--- src/rtl/regfile_scan_ctrl_if.sv ---
// Bus bundle between the register-file scan controller and its environment.
// REGFILE_SCAN_CKSUM_EN adds the running XOR checksum output.
interface regfile_scan_ctrl_if #(
    parameter int ADDR_W = 5,
    parameter int DATA_W = 32
);
    logic              start;
    logic              mode;
    logic              busy;
    logic              done;
    logic [ADDR_W-1:0] rf_addr;
    logic [DATA_W-1:0] rf_rdata;
    logic [DATA_W-1:0] rf_wdata;
    logic              rf_we;
    logic [DATA_W-1:0] dump_data;
    logic [ADDR_W-1:0] dump_idx;
    logic              dump_valid;
    logic              dump_ready;
    logic [DATA_W-1:0] load_data;
    logic              load_valid;
    logic              load_ready;
`ifdef REGFILE_SCAN_CKSUM_EN
    logic [DATA_W-1:0] cksum;
`endif

    modport master (
`ifdef REGFILE_SCAN_CKSUM_EN
        output cksum,
`endif
        input  start, mode, rf_rdata, dump_ready, load_data, load_valid,
        output busy, done, rf_addr, rf_wdata, rf_we,
        output dump_data, dump_idx, dump_valid, load_ready
    );

    modport slave (
`ifdef REGFILE_SCAN_CKSUM_EN
        input  cksum,
`endif
        output start, mode, rf_rdata, dump_ready, load_data, load_valid,
        input  busy, done, rf_addr, rf_wdata, rf_we,
        input  dump_data, dump_idx, dump_valid, load_ready
    );
endinterface

--- src/rtl/regfile_scan_ctrl.sv ---
// Sequential register-file dump (x0..x31 out) / load (x1..x31 in) controller.
// Optional macro REGFILE_SCAN_CKSUM_EN adds an XOR checksum of all transferred words.
module regfile_scan_ctrl #(
    parameter int NUM_REGS = 32,
    parameter int ADDR_W   = 5,
    parameter int DATA_W   = 32
) (
    input  logic                 clk,
    input  logic                 rst,
    regfile_scan_ctrl_if.master  bus
);
    localparam logic [2:0] S_IDLE      = 3'd0;
    localparam logic [2:0] S_DUMP_RD   = 3'd1;
    localparam logic [2:0] S_DUMP_HOLD = 3'd2;
    localparam logic [2:0] S_LOAD      = 3'd3;
    localparam logic [2:0] S_DONE      = 3'd4;

    localparam logic [ADDR_W-1:0] LAST_IDX = ADDR_W'(NUM_REGS - 1);

    logic [2:0]        state_q, state_d;
    logic [ADDR_W-1:0] idx_q, idx_d;
    logic [DATA_W-1:0] dump_data_q, dump_data_d;
    logic [ADDR_W-1:0] dump_idx_q, dump_idx_d;
    logic              dump_valid_q, dump_valid_d;
    logic [DATA_W-1:0] cksum_q, cksum_d;

    always_comb begin
        state_d      = state_q;
        idx_d        = idx_q;
        dump_data_d  = dump_data_q;
        dump_idx_d   = dump_idx_q;
        dump_valid_d = dump_valid_q;
        cksum_d      = cksum_q;
        case (state_q)
            S_IDLE: begin
                if (bus.start) begin
                    cksum_d = '0;
                    if (bus.mode) begin
                        idx_d   = ADDR_W'(1);
                        state_d = S_LOAD;
                    end else begin
                        idx_d   = '0;
                        state_d = S_DUMP_RD;
                    end
                end
            end
            S_DUMP_RD: begin
                dump_data_d  = bus.rf_rdata;
                dump_idx_d   = idx_q;
                dump_valid_d = 1'b1;
                state_d      = S_DUMP_HOLD;
            end
            S_DUMP_HOLD: begin
                if (bus.dump_ready) begin
                    dump_valid_d = 1'b0;
                    cksum_d      = cksum_q ^ dump_data_q;
                    if (idx_q == LAST_IDX) begin
                        state_d = S_DONE;
                    end else begin
                        idx_d   = idx_q + ADDR_W'(1);
                        state_d = S_DUMP_RD;
                    end
                end
            end
            S_LOAD: begin
                if (bus.load_valid) begin
                    cksum_d = cksum_q ^ bus.load_data;
                    if (idx_q == LAST_IDX) begin
                        state_d = S_DONE;
                    end else begin
                        idx_d = idx_q + ADDR_W'(1);
                    end
                end
            end
            S_DONE: begin
                state_d = S_IDLE;
            end
            default: begin
                state_d = S_IDLE;
            end
        endcase
    end

    always_ff @(posedge clk) begin
        if (!rst) begin
            state_q      <= S_IDLE;
            idx_q        <= '0;
            dump_data_q  <= '0;
            dump_idx_q   <= '0;
            dump_valid_q <= 1'b0;
            cksum_q      <= '0;
        end else begin
            state_q      <= state_d;
            idx_q        <= idx_d;
            dump_data_q  <= dump_data_d;
            dump_idx_q   <= dump_idx_d;
            dump_valid_q <= dump_valid_d;
            cksum_q      <= cksum_d;
        end
    end

    // The write strobe is gated by rst so a reset landing mid-LOAD cannot commit a word.
    assign bus.busy       = (state_q != S_IDLE);
    assign bus.done       = (state_q == S_DONE);
    assign bus.load_ready = (state_q == S_LOAD);
    assign bus.rf_addr    = (state_q == S_DUMP_RD || state_q == S_DUMP_HOLD ||
                             state_q == S_LOAD) ? idx_q : '0;
    assign bus.rf_wdata   = (state_q == S_LOAD) ? bus.load_data : '0;
    assign bus.rf_we      = rst && (state_q == S_LOAD) && bus.load_valid;
    assign bus.dump_data  = dump_data_q;
    assign bus.dump_idx   = dump_idx_q;
    assign bus.dump_valid = dump_valid_q;

`ifdef REGFILE_SCAN_CKSUM_EN
    assign bus.cksum = cksum_q;
`else
    logic unused_cksum;
    assign unused_cksum = ^cksum_q;
`endif
endmodule

--- src/flat_wrapper.sv ---
// flat-port wrapper written by rule: the top's interface ports become plain ports
module regfile_scan_ctrl_flat 
#(
    parameter int NUM_REGS = 32,
    parameter int ADDR_W   = 5,
    parameter int DATA_W   = 32
)
  (clk, rst, bus_start, bus_mode, bus_rf_rdata, bus_dump_ready, bus_load_data, bus_load_valid, bus_busy, bus_done, bus_rf_addr, bus_rf_wdata, bus_rf_we, bus_dump_data, bus_dump_idx, bus_dump_valid, bus_load_ready);
  regfile_scan_ctrl_if #(.ADDR_W(ADDR_W), .DATA_W(DATA_W)) bus_i ();
  input  logic clk;
  input  logic rst;
  input wire logic [$bits(bus_i.start)-1:0] bus_start;
  input wire logic [$bits(bus_i.mode)-1:0] bus_mode;
  input wire logic [$bits(bus_i.rf_rdata)-1:0] bus_rf_rdata;
  input wire logic [$bits(bus_i.dump_ready)-1:0] bus_dump_ready;
  input wire logic [$bits(bus_i.load_data)-1:0] bus_load_data;
  input wire logic [$bits(bus_i.load_valid)-1:0] bus_load_valid;
  output wire logic [$bits(bus_i.busy)-1:0] bus_busy;
  output wire logic [$bits(bus_i.done)-1:0] bus_done;
  output wire logic [$bits(bus_i.rf_addr)-1:0] bus_rf_addr;
  output wire logic [$bits(bus_i.rf_wdata)-1:0] bus_rf_wdata;
  output wire logic [$bits(bus_i.rf_we)-1:0] bus_rf_we;
  output wire logic [$bits(bus_i.dump_data)-1:0] bus_dump_data;
  output wire logic [$bits(bus_i.dump_idx)-1:0] bus_dump_idx;
  output wire logic [$bits(bus_i.dump_valid)-1:0] bus_dump_valid;
  output wire logic [$bits(bus_i.load_ready)-1:0] bus_load_ready;
  assign bus_i.start = bus_start;
  assign bus_i.mode = bus_mode;
  assign bus_i.rf_rdata = bus_rf_rdata;
  assign bus_i.dump_ready = bus_dump_ready;
  assign bus_i.load_data = bus_load_data;
  assign bus_i.load_valid = bus_load_valid;
  assign bus_busy = bus_i.busy;
  assign bus_done = bus_i.done;
  assign bus_rf_addr = bus_i.rf_addr;
  assign bus_rf_wdata = bus_i.rf_wdata;
  assign bus_rf_we = bus_i.rf_we;
  assign bus_dump_data = bus_i.dump_data;
  assign bus_dump_idx = bus_i.dump_idx;
  assign bus_dump_valid = bus_i.dump_valid;
  assign bus_load_ready = bus_i.load_ready;
  regfile_scan_ctrl #(.NUM_REGS(NUM_REGS), .ADDR_W(ADDR_W), .DATA_W(DATA_W)) u_core (.clk(clk), .rst(rst), .bus(bus_i));
endmodule
--- config.mk ---
export PLATFORM = ihp-sg13g2
export DESIGN_NAME = regfile_scan_ctrl_flat
export DESIGN_NICKNAME = d
export VERILOG_FILES = /design/src/rtl/regfile_scan_ctrl_if.sv /design/src/rtl/regfile_scan_ctrl.sv /design/src/flat_wrapper.sv
export SDC_FILE = /design/constraint.sdc
export NUM_CORES = 1
export LEC_CHECK = 0
export BUFFER_PORTS_ARGS = -buffer_cell sg13g2_buf_2
export CAP_MARGIN = 15
export CORE_AREA = 18 18 124 127
export CTS_CLUSTER_DIAMETER = 120
export DETAILED_ROUTE_END_ITERATION = 8
export DIE_AREA = 0 0 142 145
export PLACE_DENSITY = 0.76
export SYNTH_ARGS = -nofsm -noshare
export SYNTH_HDL_FRONTEND = slang
export SYNTH_SLANG_ARGS = --single-unit
--- constraint.sdc ---
create_clock -name clk -period 1.7 [get_ports clk]
set_input_delay 0.34 -clock clk [delete_from_list [all_inputs] [get_ports clk]]
set_output_delay 0.34 -clock clk [all_outputs]
set_load 0.05 [all_outputs]
==> reports/qor.yml, run 1 <==
global_route:
  grt_max_degree: 9
  overflow: 0
  grt_pass1_vias: 2701
  grt_usage: 0.0785
  antenna_found_initial: 0
  grt_pass1_wl_um: 18000
placement:
  place.gp.congestion: 0.652
  port_buffers: 148
  hpwl_um: 10100
  dpl_cell_area_um2: 6070
  place_inst: 490
sta:
  slew_viol_final: 0
  setup_tns_ps: 0
  grt_setup_unrepaired: "no"
  worst_slew_pin_slew_ps: 252
  period_needed_ps: 1530
  slew_headroom: 0.900
  fin_crit_sh: 0.901
  setup_viol: 0
  drv_fanout: 0
  hold_viol_final: 0
  fmax_mhz: 653
  finClkSkew_ps: 2.98
drt:
  ant_nets: 0
  route.detailed.drc: 0
  viasPerCell: 5.08
  vias: 2545
  routed_wl_um: 11900
  drtIter0Drc: 162
  drtPass1Iterations: 4
  routedWlPerCell_um: 23.8
clock_network:
  h-tree-depth: 3
  cts_sinks: 46
  clockBufferDepth: 2
  cts_tree: "built"
  root_buffer: "buf_4"
  cts_hold_buf: 0
  cts.clk_slew.worst_paths_ps: 50
  cts-buffers-inserted: 9
  cts_resized: 0
  clock_latency_ps: 220
  cts_setup_buffers: 0
final_layout:
  fin_area_um2: 6210
  layout.cells.non_filler: 501
  antenna_cells: 0
  area_growth_pct: 42.5
  layout_commonest_cell: "buf_2"
  drive_gt1_frac: 0.321
  nFillCells: 673
  final_nets: 571
  most-common-layout-cells: "150 x buf_2, 46 x dfrbpq_1, 46 x tiehi"
pwr:
  p_leak_uw: 0.334
  p_sw_frac: 0.246
  p_sw_uw: 627
  intPower_uw: 1930
  peakVddDrop_uv: 4320
  power_density_nw_per_um2: 411
  total_power_uw: 2550
  clock_power_share: 0.170
  combPwrFrac: 0.210
  share_seq_of_total_power: 0.620
synthesis:
  yosysWarnings: 1
  synth_area_um2: 4360
  synth_largest_area_cell: "dfrbpq_1"
  postSynthAreaPerCell_um2: 15.4
  synth_cell_types: 25
  synth-seq-cells: 46
  yosysSeqAreaShare: 0.517
  netlist_top_cells_area: "dfrbpq_1 52%, a21oi_1 8.7%, nand3_1 7.9%, and2_1 7.3%, nand2_1 7.2%"
  post-synth-top-area-fraction: 0.517
  syn-instance-count: 284
worst_setup_path:
  crit_fanout: 8
  required_ps: 1360
  cp-start-kind: "flip-flop"
  arrival_ps: 1190
  path_class: "flip-flop to output port"
  end_kind: "output port"
die:
  tap_cells: 0
  initial_core_util: 0.390
  core_um2: 11200
  dieHeight_um: 145
  die_w_um: 142
  num_rows: 28
  die_area_um2: 20600
  io_pins: 149
hold_path:
  hold_path_class: "input pin to flip-flop"
status:
  status: "completed"
flow_run:
  cap_violations: 0
cells by family after synthesis:
group,count (synthesis),synth area share
simple gates,149,0.295
compound gates,55,0.120
flops,46,0.517
buf+inv,32,0.0620
mux,1,0.00416
other cells,1,0.00166
routing by layer:
metal   up-vias  track usage  routed length, µm
Metal1     1380            -                  -
Metal2     1127        0.186               6090
Metal3       38        0.133               5660
Metal4        0     0.000220                166
Metal5        -            0                  0
power by group through the flow:
stage | registers (µW) | logic [µW] | clock network, µW
after floorplan | 1700 | 253 | 0
after CTS | 1580 | 536 | 452
final | 1580 | 536 | 434
after global routing | 1590 | 583 | 496
after global placement | 1600 | 528 | 0
after detailed placement | 1600 | 535 | 0
state kept, by name, summed over array words and instances, names as in the netlist:
signal and count:
u_core.bus.dump_valid 1, u_core.state_q 3, u_core.idx_q 5, u_core.bus.dump_data 32, u_core.bus.dump_idx 5
cells in the mapped netlist, drive strengths merged:
cell    count
and2       35
nand2b      5
nor3        7
nor4        1
nor2b       3
nand2      43
a22oi       2
o21ai       7
nand3      38
mux2        1
a21oi      42
buf        22
a221oi      4
nand3b      1
nand4       1
dfrbpq     46
or2         2
inv        10
tiehi       1
nor2        9
and3        4
area by class of cell:
cell class | count | area, µm² | share of cell area
flip-flops and latches | 46 | 2250 | 0.363
multi-input cells | 205 | 1830 | 0.295
repair buffers | 183 | 1600 | 0.258
tie cells | 46 | 334 | 0.0537
clock buffers | 9 | 131 | 0.0210
inverters | 10 | 54.4 | 0.00876
clock inverters | 2 | 10.9 | 0.00175
worst paths after layout:
check,startpoint,to,slack (ps),cells past startpoint
min reg2reg,u_core.bus.dump_idx[3]$_SDFFE_PN0P_,u_core.bus.dump_idx[3]$_SDFFE_PN0P_,300,2
max reg2reg,u_core.state_q[1]$_SDFFE_PN0P_,u_core.idx_q[2]$_SDFFE_PN0P_,430,5
min,bus_rf_rdata[3],u_core.bus.dump_data[3]$_SDFFE_PN0P_,290,3
max,u_core.state_q[2]$_SDFFE_PN0P_,bus_rf_wdata[21],170,5
stage by stage:
stage	hold WS (ps)	utilization	setup WS [ps]
detailed placement	290	0.543	420
finish	288	0.556	169
global placement	281	0.543	462
CTS	277	0.556	154
global route	261	0.556	40.6
floorplan	300	-	359
worst max-delay path: stages (launching register included):
cell	delay, ps
dfrbpq_1	220
nand2b_2	150
nor2_2	140
buf_1	180
and2_1	120
buf_2	140
Power figures use the tool's default switching activity.
==> run 2: changes to the inputs <==
PLACE_DENSITY = 0.79   (was 0.76)
clock period = 1.3 ns   (was 1.7 ns; I/O delays follow)
==> run 2 against run 1 <==
Compared with the run above: the run now ends with setup timing unresolved; critical endpoint is now bus_rf_wdata[28]; critical path type unchanged; count of clock-buffer cells in the layout unchanged; largest cell class unchanged; core utilization up 6.0 points; largest power group unchanged; sequential cell count unchanged; wire length up 8.5%; worst hold slack worse by 88 ps; combinational power up 48%.
==> reports/qor.yml, run 2 (synthesis results as in run 1) <==
die:
  initial_core_util: 0.390  # unchanged
  num_rows: 28  # unchanged
  die_area_um2: 20600  # unchanged
  die_w_um: 142  # unchanged
  dieHeight_um: 145  # unchanged
  io_pins: 149  # unchanged
  tap_cells: 0  # unchanged
  core_um2: 11200  # unchanged
status:
  violations: "setup timing"
  status: "finished, violations left"  # was completed
final_layout:
  most-common-layout-cells: "127 x buf_2, 46 x tiehi, 44 x dfrbpq_1"  # was 150 x buf_2, 46 x dfrbpq_1, 46 x tiehi
  layout.cells.non_filler: 513  # was 501
  largest_reg_flops: 32  # unchanged
  multi_input_area_um2: 1850  # was 1830 µm²
  nFillCells: 587  # was 673
  area_growth_pct: 57.9  # was 42.5%
  antenna_cells: 0  # unchanged
  layout_commonest_cell: "buf_2"  # unchanged
  regArea_um2: 2260  # was 2250 µm²
  drive_gt1_frac: 0.368  # was 0.321
  final_nets: 583  # was 571
pwr:
  share_seq_of_total_power: 0.603  # was 0.620
  peakVddDrop_uv: 10900  # was 4320 µV
  clock_power_share: 0.165  # was 0.170
  combPwrFrac: 0.232  # was 0.210
  p_sw_uw: 838  # was 627 µW
  p_sw_frac: 0.244  # was 0.246
  intPower_uw: 2590  # was 1930 µW
  total_power_uw: 3430  # was 2550 µW
  power_density_nw_per_um2: 498  # was 411 nW/µm²
  p_leak_uw: 0.324  # was 0.334 µW
worst_setup_path:
  crit_fanout: 8  # unchanged
  reg2reg_to: "u_core.bus.dump_data[2]$_SDFFE_PN0P_"  # was u_core.idx_q[2]$_SDFFE_PN0P_
  cp-start-kind: "flip-flop"  # unchanged
  reg2regPathDepth: 6  # was 5
  path_cells: "nand2b_2, nor2_2, buf_2, buf_8, and2_1, buf_8"  # was nand2b_2, nor2_2, buf_1, and2_1, buf_2
  arrival_ps: 1050  # was 1190 ps
  slowest_delay_ps: 190  # was 220 ps
  worst_path_most_repeated_cell: "buf_8"
  crit_slowest_cell: "dfrbpq_2"  # was dfrbpq_1
  r2r_slack_ps: 140  # was 430 ps
  rr_startpoint: "u_core.state_q[0]$_SDFFE_PN0P_"  # was u_core.state_q[1]$_SDFFE_PN0P_
  end_kind: "output port"  # unchanged
  required_ps: 1040  # was 1360 ps
  path_class: "flip-flop to output port"  # unchanged
drt:
  vias: 2667  # was 2545
  drtIter0Drc: 186  # was 162
  routedWlPerCell_um: 25.2  # was 23.8 µm
  ant_nets: 0  # unchanged
  drt-metal2-wl_um: 6520  # was 6090 µm
  drtPass1Iterations: 4  # unchanged
  wl_metal3_um: 6130  # was 5660 µm
  dr_wl_metal4_um: 279  # was 166 µm
  top_layer_used: "Metal4"  # unchanged
  viasPerCell: 5.20  # was 5.08
  route.detailed.drc: 0  # unchanged
  routed_wl_um: 12900  # was 11900 µm
clock_network:
  cts_sinks: 46  # unchanged
  cts-buffers-inserted: 9  # unchanged
  h-tree-depth: 3  # unchanged
  clock_latency_ps: 230  # was 220 ps
  cts_tree: "built"  # unchanged
  cts_hold_buf: 0  # unchanged
  root_buffer: "buf_4"  # unchanged
  cts.clk_slew.worst_paths_ps: 50  # about the same
  clockBufferDepth: 2  # unchanged
sta:
  layout_setup_ws_ps: -6.30  # was 169 ps
  period_needed_ps: 1310
  setup_viol: 2  # was 0
  grt_setup_unrepaired: "yes"  # was no
  fin_crit_sh: 1.00
  slew_headroom: 0.899  # was 0.900
  setup_tns_ps: -7.13  # was 0 ps
  drv_fanout: 0  # unchanged
  hold_viol_final: 0  # unchanged
  finClkSkew_ps: 6.37  # was 2.98 ps
  slew_viol_final: 0  # unchanged
  holdWs_ps: 200  # was 288 ps
  fmax_mhz: 766
  worst_slew_pin_slew_ps: 253  # was 252 ps
global_route:
  antenna_found_initial: 0  # unchanged
  grt_usage: 0.0812  # was 0.0785
  grt_pass1_wl_um: 18600  # was 18000 µm
  grt_max_degree: 9  # unchanged
  overflow: 0  # unchanged
  grt_pass1_vias: 2738  # was 2701
placement:
  port_buffers: 148  # unchanged
  place.gp.congestion: 0.624  # was 0.652
  hpwl_um: 9990  # was 10100 µm
  dp_slack_ps: 52.4  # was 420 ps
  place_inst: 491  # was 490
hold_path:
  hold_depth: 3  # unchanged
  min_from: "bus_rf_rdata[25]"  # was bus_rf_rdata[3]
  hold_path_class: "input pin to flip-flop"  # unchanged
  min_to: "u_core.bus.dump_data[25]$_SDFFE_PN0P_"  # was u_core.bus.dump_data[3]$_SDFFE_PN0P_
flow_run:
  cap_violations: 0  # unchanged
-- run 2: final cells by class --
type,instances,area share
tie cells,46,0.0485
clock buffers,9,0.0190
multi-input cells,205,0.268
repair buffers,195,0.327
inverters,10,0.00790
clock inverters,2,0.00158
flip-flops and latches,46,0.328
-- run 2: critical path, delay by kind of cell, from the launching register on --
kind,cells,cell delay (ps)
flip-flops,1,190
AND/OR/NAND/NOR,3,320
buffers and inverters,3,300
-- run 2: layer usage --
| layer | track usage | vias up |
|---|---|---|
| Metal5 | 0 | - |
| Metal4 | 0.00198 | 0 |
| Metal3 | 0.137 | 59 |
| Metal2 | 0.192 | 1206 |
| Metal1 | - | 1402 |
-- run 2: power by group through the flow --
stage	registers [µW]	clock network, µW	logic, µW
2_1_floorplan	2220	0	331
3_3_place_gp	2090	0	694
3_5_place_dp	2090	0	707
4_1_cts	2070	587	747
5_1_grt	2070	647	857
6_report	2070	566	794
-- run 2: through the flow --
step | utilization | cell area [µm²]
3_5_place_dp | 0.545 | 6090
3_3_place_gp | 0.545 | 6090
6_report | 0.616 | 6890
4_1_cts | 0.588 | 6580
2_1_floorplan | - | 4690
5_1_grt | 0.616 | 6890
-- run 2: how the worst max path moves through the flow --
stage / from / end / slack [ps] / depth (start not counted)
after floorplan: u_core.state_q[0]$_SDFFE_PN0P_ / bus_rf_addr[0] / 40 / 4
after global placement: u_core.state_q[0]$_SDFFE_PN0P_ / u_core.bus.dump_data[24]$_SDFFE_PN0P_ / 130 / 6
after detailed placement: u_core.state_q[0]$_SDFFE_PN0P_ / u_core.bus.dump_data[27]$_SDFFE_PN0P_ / 50 / 6
after CTS: u_core.state_q[2]$_SDFFE_PN0P_ / bus_rf_we / -10 / 6
after global routing: u_core.state_q[2]$_SDFFE_PN0P_ / bus_busy / -90 / 5
final: u_core.state_q[2]$_SDFFE_PN0P_ / bus_rf_wdata[28] / -6 / 6
-- run 2: timing repair --
| item | in CTS | in global routing |
|---|---|---|
| pin swaps | 6 | 24 |
| cloned | 0 | 0 |
| gates resized for setup | 43 | 47 |
| setup endpoints to repair | 33 | 74 |
| setup buffers | 7 | 5 |
